**config.mk**
```make
export PLATFORM = asap7
export DESIGN_NAME = serial_mag_comp
export DESIGN_NICKNAME = d
export VERILOG_FILES = /design/src/rtl/serial_mag_comp_pkg.sv /design/src/rtl/serial_mag_comp_comp_chunk.sv /design/src/rtl/serial_mag_comp.sv
export SDC_FILE = /design/constraint.sdc
export NUM_CORES = 1
export LEC_CHECK = 0
export BUFFER_PORTS_ARGS = -buffer_cell BUFx4_ASAP7_75t_R
export CAP_MARGIN = 20
export CORE_ASPECT_RATIO = 1.4
export CORE_MARGIN = 0.5
export CORE_UTILIZATION = 50
export CORNER = WC
export DETAILED_ROUTE_END_ITERATION = 16
export PLACE_DENSITY = 0.73
export SYNTH_ARGS = -nofsm -noshare
export SYNTH_HDL_FRONTEND = slang
export SYNTH_SLANG_ARGS = --single-unit
```
**constraint.sdc**
```tcl
# times in ps, capacitances in fF
create_clock -name clk -period 870 [get_ports clk]
set_clock_uncertainty 20 [all_clocks]
set_input_delay 43.5 -clock clk [delete_from_list [all_inputs] [get_ports clk]]
set_output_delay 43.5 -clock clk [all_outputs]
set_load 3 [all_outputs]
```
**src/rtl/serial_mag_comp_pkg.sv**
```systemverilog
// -----------------------------------------------------------------------------
// serial_mag_comp_pkg
//   Shared definitions for the serial magnitude comparator:
//   - state_t    : FSM state encoding (IDLE / CMP / DONE)
//   - result_t   : one-hot comparison result {eq, gt, lt}
//   - calc_nchunk: number of CHUNK-bit slices in a WIDTH-bit operand
//   - idx_bits   : width of a chunk index register (at least 1 bit)
// -----------------------------------------------------------------------------
package serial_mag_comp_pkg;

  typedef enum logic [1:0] {
    IDLE = 2'd0,
    CMP  = 2'd1,
    DONE = 2'd2
  } state_t;

  typedef struct packed {
    logic eq;
    logic gt;
    logic lt;
  } result_t;

  // Guard against a zero chunk so a bad parameter set still elaborates far
  // enough for the parameter check in the top to report it.
  function automatic int calc_nchunk(input int width, input int chunk);
    return (chunk > 0) ? (width / chunk) : 1;
  endfunction

  function automatic int idx_bits(input int n);
    return (n > 1) ? $clog2(n) : 1;
  endfunction

endpackage

```
**src/rtl/serial_mag_comp_comp_chunk.sv**
```systemverilog
// -----------------------------------------------------------------------------
// comp_chunk
//   Purely combinational unsigned compare of two N-bit slices.
//   Ports:
//     a, b  : slices to compare (unsigned)
//     eq    : a == b
//     gt    : a >  b
//     lt    : a <  b
// -----------------------------------------------------------------------------
module comp_chunk #(
  parameter int N = 4
) (
  input  logic [N-1:0] a,
  input  logic [N-1:0] b,
  output logic         eq,
  output logic         gt,
  output logic         lt
);

  assign eq = (a == b);
  assign gt = (a >  b);
  assign lt = (a <  b);

endmodule

```
**src/rtl/serial_mag_comp.sv**
```systemverilog
// -----------------------------------------------------------------------------
// serial_mag_comp
//   Compares two WIDTH-bit operands CHUNK bits per cycle, MSB chunk first,
//   stopping as soon as a chunk differs. Signed compares bias the sign bit
//   (invert it) on the MSB chunk so the remaining compare is unsigned.
//   Ports:
//     clk        : rising-edge clock
//     rst        : asynchronous active-high reset
//     in_valid   : operands and mode presented
//     in_ready   : block idle and accepting operands
//     a, b       : operands
//     is_signed  : 1 = two's-complement compare, 0 = unsigned
//     out_valid  : result available (held until out_ready)
//     out_ready  : consumer takes the result
//     eq, gt, lt : one-hot result, registered
// -----------------------------------------------------------------------------
module serial_mag_comp
  import serial_mag_comp_pkg::*;
#(
  parameter int WIDTH = 16,
  parameter int CHUNK = 4
) (
  input  logic             clk,
  input  logic             rst,
  input  logic             in_valid,
  output logic             in_ready,
  input  logic [WIDTH-1:0] a,
  input  logic [WIDTH-1:0] b,
  input  logic             is_signed,
  output logic             out_valid,
  input  logic             out_ready,
  output logic             eq,
  output logic             gt,
  output logic             lt
);

  localparam int NCHUNK = calc_nchunk(WIDTH, CHUNK);
  localparam int IDX_W  = idx_bits(NCHUNK);
  localparam logic [IDX_W-1:0] LAST_IDX = IDX_W'(NCHUNK - 1);

  generate
    if (WIDTH < 1 || CHUNK < 1 || (WIDTH % CHUNK) != 0) begin : g_bad_params
      $error("serial_mag_comp: WIDTH (%0d) must be a positive multiple of CHUNK (%0d)",
             WIDTH, CHUNK);
    end
  endgenerate

  state_t           state_q, state_d;
  logic [WIDTH-1:0] a_q, a_d;
  logic [WIDTH-1:0] b_q, b_d;
  logic             signed_q, signed_d;
  logic [IDX_W-1:0] idx_q, idx_d;
  result_t          res_q, res_d;

  logic [CHUNK-1:0] chunk_a, chunk_b;
  logic             c_eq, c_gt, c_lt;

  // ---------------------------------------------------------------------------
  // Chunk select: mux the current slice out of the latched operands. On the
  // MSB chunk of a signed compare, flipping the sign bit of both operands maps
  // two's-complement order onto unsigned order.
  // ---------------------------------------------------------------------------
  always_comb begin
    chunk_a = '0;
    chunk_b = '0;
    for (int i = 0; i < NCHUNK; i++) begin
      if (idx_q == IDX_W'(i)) begin
        chunk_a = a_q[i*CHUNK +: CHUNK];
        chunk_b = b_q[i*CHUNK +: CHUNK];
      end
    end
    if (signed_q && (idx_q == LAST_IDX)) begin
      chunk_a[CHUNK-1] = ~chunk_a[CHUNK-1];
      chunk_b[CHUNK-1] = ~chunk_b[CHUNK-1];
    end
  end

  comp_chunk #(
    .N (CHUNK)
  ) u_comp_chunk (
    .a  (chunk_a),
    .b  (chunk_b),
    .eq (c_eq),
    .gt (c_gt),
    .lt (c_lt)
  );

  // ---------------------------------------------------------------------------
  // Next-state and datapath update
  // ---------------------------------------------------------------------------
  always_comb begin
    // NOTE: every signal driven here gets a default first, so no path through
    // the case leaves it unassigned and no latch is inferred.
    state_d  = state_q;
    a_d      = a_q;
    b_d      = b_q;
    signed_d = signed_q;
    idx_d    = idx_q;
    res_d    = res_q;

    unique case (state_q)
      IDLE: begin
        if (in_valid) begin
          a_d      = a;
          b_d      = b;
          signed_d = is_signed;
          idx_d    = LAST_IDX;
          res_d    = '0;       // no stale result survives into the next op
          state_d  = CMP;
        end
      end

      CMP: begin
        if (!c_eq) begin
          res_d   = '{eq: 1'b0, gt: c_gt, lt: c_lt};
          state_d = DONE;
        end else if (idx_q == '0) begin
          res_d   = '{eq: 1'b1, gt: 1'b0, lt: 1'b0};
          state_d = DONE;
        end else begin
          idx_d   = idx_q - IDX_W'(1);
        end
      end

      DONE: begin
        if (out_ready) begin
          state_d = IDLE;
        end
      end

      default: begin
        state_d = IDLE;
      end
    endcase
  end

  // ---------------------------------------------------------------------------
  // State register
  // ---------------------------------------------------------------------------
  always_ff @(posedge clk or posedge rst) begin
    // NOTE: sequential state uses non-blocking assignments so every register
    // samples the pre-edge value of every other register.
    if (rst) begin
      state_q <= IDLE;
    end else begin
      state_q <= state_d;
    end
  end

  // ---------------------------------------------------------------------------
  // Datapath registers; reset clears them so an aborted compare leaves
  // nothing behind.
  // ---------------------------------------------------------------------------
  always_ff @(posedge clk or posedge rst) begin
    if (rst) begin
      a_q      <= '0;
      b_q      <= '0;
      signed_q <= 1'b0;
      idx_q    <= '0;
      res_q    <= '0;
    end else begin
      a_q      <= a_d;
      b_q      <= b_d;
      signed_q <= signed_d;
      idx_q    <= idx_d;
      res_q    <= res_d;
    end
  end

  // Handshake outputs decode the state register only; results are registered.
  assign in_ready  = (state_q == IDLE);
  assign out_valid = (state_q == DONE);
  assign eq        = res_q.eq;
  assign gt        = res_q.gt;
  assign lt        = res_q.lt;

endmodule

```
Word-level counts from Yosys, hierarchy flattened
Cells that the tools add are included.
{ "totals": {"regBits": 40, "input_bits": 37, "out_inout_bits": 5, "wordCells": 55} }
{ "classes": {"n_addsub": 1, "n_lt_le_gt_ge": 2, "n_eq_ne": 11, "mux": 23, "bitwise_logic": 2, "n_reduce_logical": 8} }
{ "ops": {"columns": ["cell", "n"], "rows": [
  ["4-bit two-way mux", 8],
  ["2-bit two-way mux", 7],
  ["3-bit two-way mux", 3],
  ["2-bit == test (second input constant)", 3],
  ["2-bit != test (second input constant)", 3],
  ["2-bit case mux with 3 select lines", 1],
  ["3-bit case mux with 2 select lines", 1],
  ["3-bit AND reduction", 2],
  ["2-bit by 1-bit == test with 1-bit output (second input constant)", 2],
  ["4-bit == test", 1],
  ["4-bit greater-than comparator", 1],
  ["2-bit logical NOT", 2],
  ["4-bit less-than comparator", 1],
  ["2-bit case mux with 2 select lines", 1],
  ["4-bit AND reduction", 1],
  ["3-bit != test (second input constant)", 1],
  ["1-bit two-way mux", 2],
  ["2-bit by 1-bit != test with 1-bit output (second input constant)", 1],
  ["1-bit inverter", 2],
  ["2-bit AND reduction", 1],
  ["2-bit nonzero test", 1],
  ["2-bit by 1-bit subtractor with 2-bit output (second input constant)", 1],
  ["1-bit logical AND", 1]
]} }

Logic depth before layout (Yosys ltp)
Gate-level depths: netlist of run 1.
{ "depth": {"word_depth": 10, "mapped_depth": 10, "mapped_depth_nobuf": 7} }

Hierarchy
Synthesis of run 1 repeated with hierarchy kept, for this count alone.
{ "unflattened": {"cells_unflattened": 220, "hier_area_um2": 32.368} }
{ "by_module_without_submodules": {"columns": ["mod", "instances", "cells_per_inst", "area_each_um2"], "rows": [
  ["serial_mag_comp", 1, 202, 30.472],
  ["comp_chunk", 1, 18, 1.895]
]} }

Least setup slack after synthesis of run 1
Ideal clock, no wire load.
{ "synth_path": {"path_type": "register to register", "from": "reg idx_q[1]", "to": "reg res_q, in the netlist eq", "setup_ps": 10.6, "t_arrival_ps": 543.1, "required_time_ps": 839.4, "path_slack_ps": 296.4, "path_stages_with_launch": 10, "n_path_buf": 3, "cell_sequence": "DFFASRHQNx1 BUFx12f BUFx12f OA211x2 OR4x1 AO22x2 OR5x1 OA211x2 OA211x2 BUFx6f"} }
{ "synth_via": {"elab_chain_cells": 10, "elab_cells_between_ends": 22, "classes_between": "eq/ne: 5; mux: 12; bitwise: 2; reduce/logical: 3"} }
{ "synth_rtl": {"columns": ["item", "line_no", "text"], "rows": [
  ["from (decl)", "serial_mag_comp.sv:52", "logic [IDX_W-1:0] idx_q, idx_d;"],
  ["from (signal assigned)", "serial_mag_comp.sv:165", "idx_q <= idx_d;"],
  ["2-bit logical NOT", "serial_mag_comp.sv:67, serial_mag_comp.sv:117", null],
  ["4-bit two-way mux (4 in a row)", "serial_mag_comp.sv:67", "if (idx_q == IDX_W'(i)) begin"],
  ["1-bit inverter, on equally long branches", "serial_mag_comp.sv:73, serial_mag_comp.sv:74", null],
  ["1-bit two-way mux", "serial_mag_comp.sv:72", "if (signed_q && (idx_q == LAST_IDX)) begin"],
  ["4-bit == test", "serial_mag_comp_comp_chunk.sv:20", "assign eq = (a == b);"],
  ["3-bit != test (no line) / 3-bit two-way mux (equally long branches)", null, null],
  ["3-bit AND reduction (no line) / 3-bit case mux with 2 select lines (equally long branches)", null, null],
  ["to (signal assigned)", "serial_mag_comp.sv:166", "res_q <= res_d;"],
  ["to (decl)", "serial_mag_comp.sv:53", "result_t res_q, res_d;"]
]} }
Parallel ways exist; a longest one is shown, timed or not.
A chain may end at the register's enable or synchronous reset.

Final worst setup path of run 1
{ "layout_path": {"from": "reg idx_q[0]", "to": "reg res_q, in the netlist eq"} }
Same word-level chain as after synthesis.

==> results of run 1 <==
worst register-to-register path: cells and delay by family (launching register included):
family / cells / stage delay (ps)
compound gates: 4 / 264
flops: 1 / 157
simple gates: 2 / 134
buf+inv: 1 / 78
path summary, 6_finish.rpt:
check / end / start / slack (ps)
max: eq$_DFFE_PP0P_ / idx_q[0]$_DFFE_PP0P_ / 210
min: a_q[11]$_DFFE_PP0P_ / a[11] / 4
max reg2reg: eq$_DFFE_PP0P_ / idx_q[0]$_DFFE_PP0P_ / 210
min reg2reg: lt$_DFFE_PP0P_ / lt$_DFFE_PP0P_ / 62
max in group asynchronous: b_q[15]$_DFFE_PP0P_ / rst / 752
min in group asynchronous: a_q[7]$_DFFE_PP0P_ / rst / 15
cell type report:
type                            instances  area, um^2  area share, %
Clock buffer                            7      0.6415          1.517
Inverter                               27       1.210          2.861
Multi-Input combinational cell        140       14.46          34.20
Sequential cell                        40       15.16          35.85
Tap cell                               70       2.041          4.826
Tie cell                               40       1.750          4.137
Timing Repair Buffer                   80       7.028          16.61
through the flow:
stage	hold WS, ps	utilization, %	cell area, um^2
floorplan	30.51	-	34.02
global placement	62.20	61.07	38.96
detailed placement	64.05	61.07	38.96
CTS	0.8054	65.97	42.08
global route	0.6273	66.31	42.30
finish	4.083	66.31	42.30
state kept, by name, summed over array words and instances, names as in the netlist:
name      cells
lt            1
idx_q         2
b_q          16
gt            1
eq            1
state_q       2
signed_q      1
a_q          16
cell families (layout without fill, tap and decap cells):
group	Yosys count	after routing	synth area share [%]
simple gates	57	57	16.06
fa+ha+maj	1	1	0.4061
other cells	1	40	0.1354
compound gates	79	79	26.81
buf+inv	40	114	8.168
flops	40	40	46.93
xor+xnor	3	3	1.489
layer usage:
layer | routed length, um | vias to the layer above | global-route usage, % | share of wire, %
M3 | 321 | 88 | 20.87 | 57
M5 | 20 | 0 | 2.884 | 3.5
M2 | 195 | 1270 | 18.57 | 35
M1 | - | 931 | - | -
M6 | 0 | 0 | 0 | 0
M4 | 26 | 29 | 2.101 | 4.6
M7 | 0 | - | 0 | 0
cell usage in the layout (no fill, tap or decap), drive strengths merged, types with 2 or more instances in the layout:
cell type / count
AND2: 6
AO21: 15
AO211: 2
AO22: 2
AOI21: 2
BUF: 87
DFFASRHQN: 40
INV: 27
NAND2: 35
NOR2: 5
OA21: 35
OA211: 17
OAI21: 2
OAI22: 3
OR2: 2
OR3: 2
OR4: 4
OR5: 3
TIEHI: 40
XNOR2: 3
power breakdown:
group | switching [mW] | total (mW) | internal, mW
sequential | 0.0134 | 0.0865 | 0.0730
combinational | 0.0516 | 0.115 | 0.0632
clock | 0.0129 | 0.0221 | 0.00924
total | 0.0779 | 0.224 | 0.145
repair_timing:
item,in CTS,in global routing
hold buffers,34,3
hold endpoints to repair,34,3
setup endpoints to repair,0,0
==> impl_results.md, run 1 <==
- Floorplan row count: 35
- Relative slew margins: between 15 and 20%
- Clock Latency Late Sink: 80 ps
- Die Width: around 7.8 um
- WL final: between 500 and 600 um
- Worst Setup Slack, final: 210.0 ps
- Synth Warn #: 1
- Total negative slack: 0 ps
- Post-place setup slack: between 200 and 250 ps
- Syn Inst Count: about 220
- R2R depth: 7
- Mapped Area: 32.31 um^2
- Netlist cell types: 28
- Placed Instances: 360
- Share of the synthesized area in the top cell type: 46.93%
- Final HPWL DP: just under 400 um
- DRT Pass-1 Iters: 3
- Postcts setup bufs: 0
- Buf/Inv on CP: 1
- Most used cell, CP: OA211x2
- #FFs+latches synth: 40
- CP max stage cell: DFFASRHQNx1
- Worst Path Arrival: approximately 710 ps
- Total track usage: approximately 9.2%
- Synth top area cells: DFFASRHQNx1 47%, OA21x2 11%, NAND2x1 9.2%
- 1st-iter DRT viols: 40
- Core area: between 60 and 70 um^2
- Num ports: between 40 and 50
- Sequential share of the synthesized area: between 40% and 50%
- Die span in y: roughly 11 um
- Pwr dens: between 5000 and 6000 mW/mm^2
- Largest net degree at the start of global routing: between 40 and 50
- Hold crit path type: in2reg
- Cell accounting for the most synthesized area: DFFASRHQNx1
- RSZ-0062 raised after global routing: false
- Crit Path Class: reg2reg
- Startpoint class of the critical path: register
- Via count: around 2300
- Final std cells w/o fill: slightly above 400
- Crit path capture type: register
- Data required, critical path: a little over 900 ps
- First-pass GRT wire length: about 950 um
- # diodes: 0
- NumNets Final: ~370
- Critical path cell sequence: INVx1 > OA211x2 > OR4x1 > AO22x2 > OR5x1 > OA211x2 > OA211x2
- CTS tree: built
- Root buf cell: BUFx2
- Fin. Hold Viols: 0
- DRC Markers: 0
- Final slew viol count: 0
- Full die area: approximately 82 um^2
- Most common cell in the netlist: DFFASRHQNx1
- CTS sink cnt: 40
- Area Growth Syn to Fin: 30.91%
- Ys async rst share: 100.0%
- Htree depth: 2
- Slew @ Worst Pin: about 270 ps
- Total of max-cap violations: 0
- Final Cycle Share: around three quarters
- Share of cells above drive strength 1: between 40% and 50%
- Routed vias/inst: 5.738
- Path length in cells of the critical path: 7
- Predominant post-synthesis flop cell: DFFASRHQNx1
- Synth Area per Inst: around 0.15 um^2
- Commonest cells in the netlist: 40 x DFFASRHQNx1, 35 x OA21x2, 34 x NAND2x1
- Fill cells: 354
- Clk buf depth: 2
- Status: finished, final reports clean
- CP max FO: 14
- Hold depth: 3
- CTS resizes: 0
- CP peak stage delay: about 160 ps
- Initial core utilization: between 50% and 60%
- Max VDD drop: about 1.3 mV
- Clk slew on worst S/H paths: between 50 and 60 ps
- Tmin final: about 660 ps
- Port bufs: 41
- Final number of setup-violating endpoints: 0
- Per-cell routed wire length: ~1.4 um
- Tot Pwr: 0.2238 mW
- Pleak: ~400 nW
- Crit path max-delay family: compound AO/OA/AOI/OAI gates
- Number of CTS-inserted buffers: 5
- Max Clk Rate: approximately 1.5 GHz
- Vias in the first global route: between 2000 and 2500
- GP Congestion: 0.4987
- Antenna viol nets, final: 0
- Total gr overflow: 0
No activity file was read; power rests on OpenSTA's default activity.
==> run 2: changes to the inputs <==
--- a/config.mk
+++ b/config.mk
@@ -5,6 +5,7 @@
 export SDC_FILE = /design/constraint.sdc
 export NUM_CORES = 1
 export LEC_CHECK = 0
+export ABC_AREA = 1
 export BUFFER_PORTS_ARGS = -buffer_cell BUFx4_ASAP7_75t_R
 export CAP_MARGIN = 20
 export CORE_ASPECT_RATIO = 1.4
@@ -12,7 +13,7 @@
 export CORE_UTILIZATION = 50
 export CORNER = WC
 export DETAILED_ROUTE_END_ITERATION = 16
-export PLACE_DENSITY = 0.73
+export PLACE_DENSITY = 0.72
 export SYNTH_ARGS = -nofsm -noshare
 export SYNTH_HDL_FRONTEND = slang
 export SYNTH_SLANG_ARGS = --single-unit
==> constraint.sdc (replaced) <==
# times in ps, capacitances in fF
create_clock -name clk -period 615 [get_ports clk]
set_clock_uncertainty 20 [all_clocks]
set_input_delay 30.75 -clock clk [delete_from_list [all_inputs] [get_ports clk]]
set_output_delay 30.75 -clock clk [all_outputs]
set_load 3 [all_outputs]
==> impl_results.md, run 2 <==
- Fin. Hold Viols: 0 (unchanged)
- Number of CTS-inserted buffers: 5 (unchanged)
- Total of max-cap violations: 0 (unchanged)
- R2R depth: 12 (was 7)
- Relative slew margins: 45.92% (was 17.16%)
- # diodes: 0 (unchanged)
- R2R setup slack: 67 ps (was 210 ps)
- Final HPWL DP: 466.9 um (was 394.7 um)
- Fill cells: 411 (was 354)
- Ys async rst share: 100.0% (unchanged)
- #FFs+latches synth: 40 (unchanged)
- Max VDD drop: 2.166 mV (was 1.280 mV)
- Netlist cell types: 25 (was 28)
- Num ports: 42 (unchanged)
- Data required, critical path: 651 ps (was 922 ps)
- Tmin final: 548.0 ps (was 660.0 ps)
- NumNets Final: 462 (was 371)
- First-pass GRT wire length: 1120 um (was 947 um)
- Die Width: 8.394 um (was 7.793 um)
- WL M2: 230 um (was 195 um)
- Mapped Area: 38.27 um^2 (was 32.31 um^2)
- Clk slew on worst S/H paths: 57 ps (was 58 ps)
- Total track usage: 9.437% (was 9.179%)
- Sequential share of the synthesized area: 39.62% (was 46.93%)
- Most common cell in the netlist: NOR2x1 (was DFFASRHQNx1)
- Status: finished, final reports clean (unchanged)
- Port bufs: 41 (unchanged)
- Per-cell routed wire length: 1.291 um (was 1.396 um)
- Final std cells w/o fill: 502 (was 404)
- Hold_buf cts: 72 (was 34)
- Slew @ Worst Pin: 173.0 ps (was 265.1 ps)
- R2r endpoint: state_q[1]$_DFFE_PP0P_ (was eq$_DFFE_PP0P_)
- Worst Path Arrival: 584 ps (was 712 ps)
- Final slew viol count: 0 (unchanged)
- Placed Instances: 422 (was 360)
- M3 wire length: 365 um (was 321 um)
- Largest net degree at the start of global routing: 62 (was 41)
- Commonest cells in the netlist: 56 x NOR2x1, 40 x DFFASRHQNx1, 33 x AO21x1 (was 40 x DFFASRHQNx1, 35 x OA21x2, 34 x NAND2x1)
- Largest regs: a_q x16, b_q x16 (unchanged)
- Cell accounting for the most synthesized area: DFFASRHQNx1 (unchanged)
- Hold depth: 4 (was 3)
- Routed wl M4: 32 um (was 26 um)
- Crit Path Class: reg2reg (unchanged)
- CTS resizes: 0 (unchanged)
- Final Cycle Share: 89.10% (was 75.86%)
- 1st-iter DRT viols: 101 (was 40)
- Synth Warn #: 1 (unchanged)
- Postcts setup bufs: 0 (unchanged)
- CTS tree: built (unchanged)
- Crit path capture type: register (unchanged)
- Most frequent cells in the layout: 80 x BUFx2, 56 x NOR2x1, 41 x BUFx4, 40 x DFFASRHQNx1, 40 x TIEHIx1 (was 45 x BUFx2, 41 x BUFx4, 40 x DFFASRHQNx1, 40 x TIEHIx1, 35 x OA21x2)
- Share of cells above drive strength 1: 37.79% (was 47.01%)
- Routed vias/inst: 5.365 (was 5.738)
- Hold Path Origin: a[15] (was a[11])
- Startpoint class of the critical path: register (unchanged)
- Die span in y: 11.35 um (was 10.51 um)
- Total negative slack: 0 ps (unchanged)
- Hold crit path type: in2reg (unchanged)
- Synth Area per Inst: 0.1397 um^2 (was 0.1462 um^2)
- DRC Markers: 0 (unchanged)
- Initial core utilization: 50.79% (was 50.65%)
- Pleak: 473.2 nW (was 396.9 nW)
- DRT Pass-1 Iters: 4 (was 3)
- Via count: 2693 (was 2318)
- Vias in the first global route: 2719 (was 2270)
- CTS sink cnt: 40 (unchanged)
- Predominant post-synthesis flop cell: DFFASRHQNx1 (unchanged)
- Htree depth: 2 (unchanged)
- Antenna viol nets, final: 0 (unchanged)
- Tot Pwr: 0.4685 mW (was 0.2238 mW)
- Syn Inst Count: 274 (was 221)
- Floorplan row count: 38 (was 35)
- Root buf cell: BUFx2 (unchanged)
- Area Growth Syn to Fin: 33.37% (was 30.91%)
- Final number of setup-violating endpoints: 0 (unchanged)
- R2R Path Start: idx_q[1]$_DFFE_PP0P_ (was idx_q[0]$_DFFE_PP0P_)
- Commonest non-fill, non-tap cell in the layout: BUFx2 (unchanged)
- Max Clk Rate: 1.825 GHz (was 1.515 GHz)
- Full die area: 95.29 um^2 (was 81.90 um^2)
- Clock Latency Late Sink: 81 ps (was 80 ps)
- GP Congestion: 0.5410 (was 0.4987)
- Core area: 75.35 um^2 (was 63.79 um^2)
- Share of the synthesized area in the top cell type: 39.62% (was 46.93%)
- Total gr overflow: 0 (unchanged)
- CP max FO: 14 (unchanged)
- WL final: 648 um (was 564 um)
- RSZ-0062 raised after global routing: false (unchanged)
- Hold endpoint: a_q[15]$_DFFE_PP0P_ (was a_q[11]$_DFFE_PP0P_)
- Pwr dens: 9179 mW/mm^2 (was 5291 mW/mm^2)
- Clk buf depth: 2 (unchanged)
- Synth top area cells: DFFASRHQNx1 40%, NOR2x1 13%, AO21x1 7.5% (was DFFASRHQNx1 47%, OA21x2 11%, NAND2x1 9.2%)
-- run 2: layout make-up --
type                    instances  area [um^2]  share of cell area, %
tie cells                      40        1.750                  3.428
multi-input cells             187        19.58                  38.36
repair buffers                118        10.02                  19.62
well taps                      76        2.216                  4.342
flip-flops and latches         40        15.16                  29.71
clock buffers                   7       0.6415                  1.257
clock inverters                 1      0.07290                 0.1428
inverters                      33        1.604                  3.142
-- run 2: stage by stage --
step | util [%] | setup slack [ps] | cell area (um^2) | hold WS [ps]
floorplan | - | 137.7 | 39.98 | 21.35
global placement | 59.83 | 88.54 | 45.08 | 58.79
detailed placement | 59.83 | 82.86 | 45.08 | 59.15
CTS | 67.74 | 68.23 | 51.04 | 8.991
global route | 67.74 | 52.84 | 51.04 | 6.260
finish | 67.74 | 67.02 | 51.04 | 13.29
-- run 2: layer usage --
metal | track usage [%] | vias to the layer above | part of all wire, %
M5 | 2.910 | 0 | 3.2
M2 | 18.68 | 1461 | 35
M7 | 0 | - | 0
M1 | - | 1113 | -
M3 | 21.86 | 91 | 56
M4 | 2.187 | 28 | 4.9
M6 | 0 | 0 | 0
-- run 2: where the power goes --
part,switching (mW),internal (mW)
combinational,0.167,0.136
clock,0.0197,0.0137
sequential,0.0295,0.102
-- run 2: how the worst max path moves through the flow --
stage / start / to / cells after the start
after floorplan: idx_q[0]$_DFFE_PP0P_ / idx_q[1]$_DFFE_PP0P_ / 10
after global placement: idx_q[1]$_DFFE_PP0P_ / idx_q[1]$_DFFE_PP0P_ / 11
after detailed placement: idx_q[0]$_DFFE_PP0P_ / idx_q[1]$_DFFE_PP0P_ / 10
after CTS: idx_q[1]$_DFFE_PP0P_ / state_q[1]$_DFFE_PP0P_ / 12
after global routing: idx_q[1]$_DFFE_PP0P_ / state_q[1]$_DFFE_PP0P_ / 12
final: idx_q[1]$_DFFE_PP0P_ / state_q[1]$_DFFE_PP0P_ / 12
-- run 2: worst max-delay path, stage by stage (launching register included) --
cell,delay [ps]
DFFASRHQNx1,125
BUFx6f,59
INVx8,24
NAND2x2,21
NOR2x1,26
NOR2x2,27
NAND2x2,30
XOR2x1,39
NOR2x1,35
NAND2x1,41
OAI21x1,22
OAI21x1,19
BUFx2,31
-- run 2: cells by family (layout without fill, tap and decap cells) --
group,count (synthesis),in the layout,share of synthesized area (%)
AO/OA/AOI/OAI,71,71,19.05
XOR/XNOR,8,8,3.429
buffers and inverters,46,159,9.105
flip-flops,40,40,39.62
other,1,40,0.1143
AND/OR/NAND/NOR,108,108,28.69
==> run 3: changes to the inputs <==
--- a/config.mk
+++ b/config.mk
@@ -14,6 +14,7 @@
 export CORNER = WC
 export DETAILED_ROUTE_END_ITERATION = 16
 export PLACE_DENSITY = 0.72
+export RECOVER_POWER = 25
 export SYNTH_ARGS = -nofsm -noshare
 export SYNTH_HDL_FRONTEND = slang
 export SYNTH_SLANG_ARGS = --single-unit
==> impl_results.md, run 3 (synthesis gave the netlist of run 2 again) <==
- Htree depth: 2 (unchanged)
- Multi-input gate area: 19.58 um^2 (unchanged)
- Port bufs: 41 (unchanged)
- Total gr overflow: 0 (unchanged)
- Worst Path Arrival: 584 ps (about the same)
- CTS sink cnt: 40 (unchanged)
- First-pass GRT wire length: 1120 um (unchanged)
- Placed Instances: 422 (unchanged)
- Pleak: 472.9 nW (was 473.2 nW)
- Antenna viol nets, final: 0 (unchanged)
- Clk buf depth: 2 (unchanged)
- Full die area: 95.29 um^2 (unchanged)
- Critical path endpoint: state_q[1]$_DFFE_PP0P_ (unchanged)
- Die Width: 8.394 um (unchanged)
- CTS tree: built (unchanged)
- Relative slew margins: 9.066% (was 45.92%)
- Share of cells above drive strength 1: 37.56% (was 37.79%)
- Largest net degree at the start of global routing: 62 (unchanged)
- WL final: 648 um (unchanged)
- Clk slew on worst S/H paths: 57 ps (about the same)
- Final slew viol count: 0 (unchanged)
- Fill cells: 412 (was 411)
- R2R setup slack: 67 ps (about the same)
- Worst Setup Slack, final: 67.02 ps (unchanged)
- # diodes: 0 (unchanged)
- Num ports: 42 (unchanged)
- Startpoint class of the critical path: register (unchanged)
- Number of CTS-inserted buffers: 5 (unchanged)
- Crit Path Class: reg2reg (unchanged)
- Per-cell routed wire length: 1.291 um (unchanged)
- Via count: 2693 (unchanged)
- Largest regs: a_q x16, b_q x16 (unchanged)
- Fin. Hold Viols: 0 (unchanged)
- Register Area: 15.16 um^2 (unchanged)
- DRT Pass-1 Iters: 4 (unchanged)
- Vias in the first global route: 2719 (unchanged)
- Floorplan row count: 38 (unchanged)
- R2r endpoint: state_q[1]$_DFFE_PP0P_ (unchanged)
- Die span in y: 11.35 um (unchanged)
- Postcts setup bufs: 0 (unchanged)
- Total track usage: 9.437% (unchanged)
- Post-place setup slack: 82.86 ps (unchanged)
- Core area: 75.35 um^2 (unchanged)
- Initial core utilization: 50.79% (unchanged)
- Final HPWL DP: 466.9 um (unchanged)
- Total negative slack: 0 ps (unchanged)
- Final number of setup-violating endpoints: 0 (unchanged)
- R2R depth: 12 (unchanged)
- Status: finished, final reports clean (unchanged)
- Slew @ Worst Pin: 291.0 ps (was 173.0 ps)
- Max Clk Rate: 1.825 GHz (unchanged)
- WHS: 13.29 ps (unchanged)
- RSZ-0062 raised after global routing: false (unchanged)
- CP Launch Point: idx_q[1]$_DFFE_PP0P_ (unchanged)
- Root buf cell: BUFx2 (unchanged)
- R2R Path Start: idx_q[1]$_DFFE_PP0P_ (unchanged)
- CP max FO: 14 (unchanged)
- Hold crit path type: in2reg (unchanged)
- GP Congestion: 0.5410 (unchanged)
- Tmin final: 548.0 ps (unchanged)
- Total of max-cap violations: 0 (unchanged)
- Crit path capture type: register (unchanged)
- Routed vias/inst: 5.365 (unchanged)
- NumNets Final: 462 (unchanged)
- 1st-iter DRT viols: 101 (unchanged)
- DRC Markers: 0 (unchanged)
- Area Growth Syn to Fin: 33.33% (was 33.37%)
- Commonest non-fill, non-tap cell in the layout: BUFx2 (unchanged)
- Pwr dens: 9182 mW/mm^2 (was 9179 mW/mm^2)
- Max VDD drop: 2.166 mV (about the same)
- Final Cycle Share: 89.10% (unchanged)
- Most frequent cells in the layout: 80 x BUFx2, 56 x NOR2x1, 41 x BUFx4, 40 x DFFASRHQNx1, 40 x TIEHIx1 (unchanged)
- Final std cells w/o fill: 502 (unchanged)
- Data required, critical path: 651 ps (about the same)
- Clock Latency Late Sink: 81 ps (about the same)
-- run 3: cell count changes in the layout (fill, tap and decap cells not counted) --
| cell | change |
|---|---|
| INVx2 | -1 |
| INVx1 | +1 |
-- run 3: cell type report --
type,instances,area share (%)
Inverter,33,3.114
Tie cell,40,3.429
Clock inverter,1,0.1429
Sequential cell,40,29.71
Multi-Input combinational cell,187,38.37
Timing Repair Buffer,118,19.63
Clock buffer,7,1.257
Tap cell,76,4.343
-- run 3: critical path, cell delays in order (launching register included) --
cell and delay [ps]:
DFFASRHQNx1 125, BUFx6f 59, INVx8 24, NAND2x2 21
NOR2x1 26, NOR2x2 27, NAND2x2 30, XOR2x1 39
NOR2x1 35, NAND2x1 41, OAI21x1 22, OAI21x1 19
BUFx2 31
-- run 3: how the worst min path moves through the flow --
stage,start,endpoint,slack (ps),cells past startpoint
finish,a[15],a_q[15]$_DFFE_PP0P_,13,4
global route,a[4],a_q[4]$_DFFE_PP0P_,6,4
CTS,b[11],b_q[11]$_DFFE_PP0P_,9,4
detailed placement,b[6],b_q[6]$_DFFE_PP0P_,59,2
global placement,b[13],b_q[13]$_DFFE_PP0P_,59,2
floorplan,a[15],a_q[15]$_DFFE_PP0P_,21,1
-- run 3: where the power goes --
part	total, mW	internal (mW)	leakage [nW]	switching [mW]
clock network	0.0334	0.0137	11.0	0.0197
registers	0.132	0.102	93.4	0.0295
logic	0.303	0.136	369	0.167
-- run 3: metrics by stage --
stage          power [mW]  instance area, um^2  util (%)
2_1_floorplan      0.4114                39.98         -
3_3_place_gp       0.4286                45.08     59.83
3_5_place_dp       0.4310                45.08     59.83
4_1_cts            0.4706                51.04     67.74
5_1_grt            0.4890                51.03     67.72
6_report           0.4685                51.03     67.72
-- run 3: timing repair --
item | CTS | global route
hold buffers | 72 | 0
resized for setup | 0 | 0
endpoints found under the setup margin | 0 | 0
endpoints found under the hold margin | 56 | 0
-- run 3: routing by layer --
| metal | vias to the layer above | wire (um) | track usage [%] |
|---|---|---|---|
| M2 | 1461 | 230 | 18.68 |
| M3 | 91 | 365 | 21.86 |
| M1 | 1113 | - | - |
| M6 | 0 | 0 | 0 |
| M5 | 0 | 21 | 2.910 |
| M4 | 28 | 32 | 2.187 |
| M7 | - | 0 | 0 |
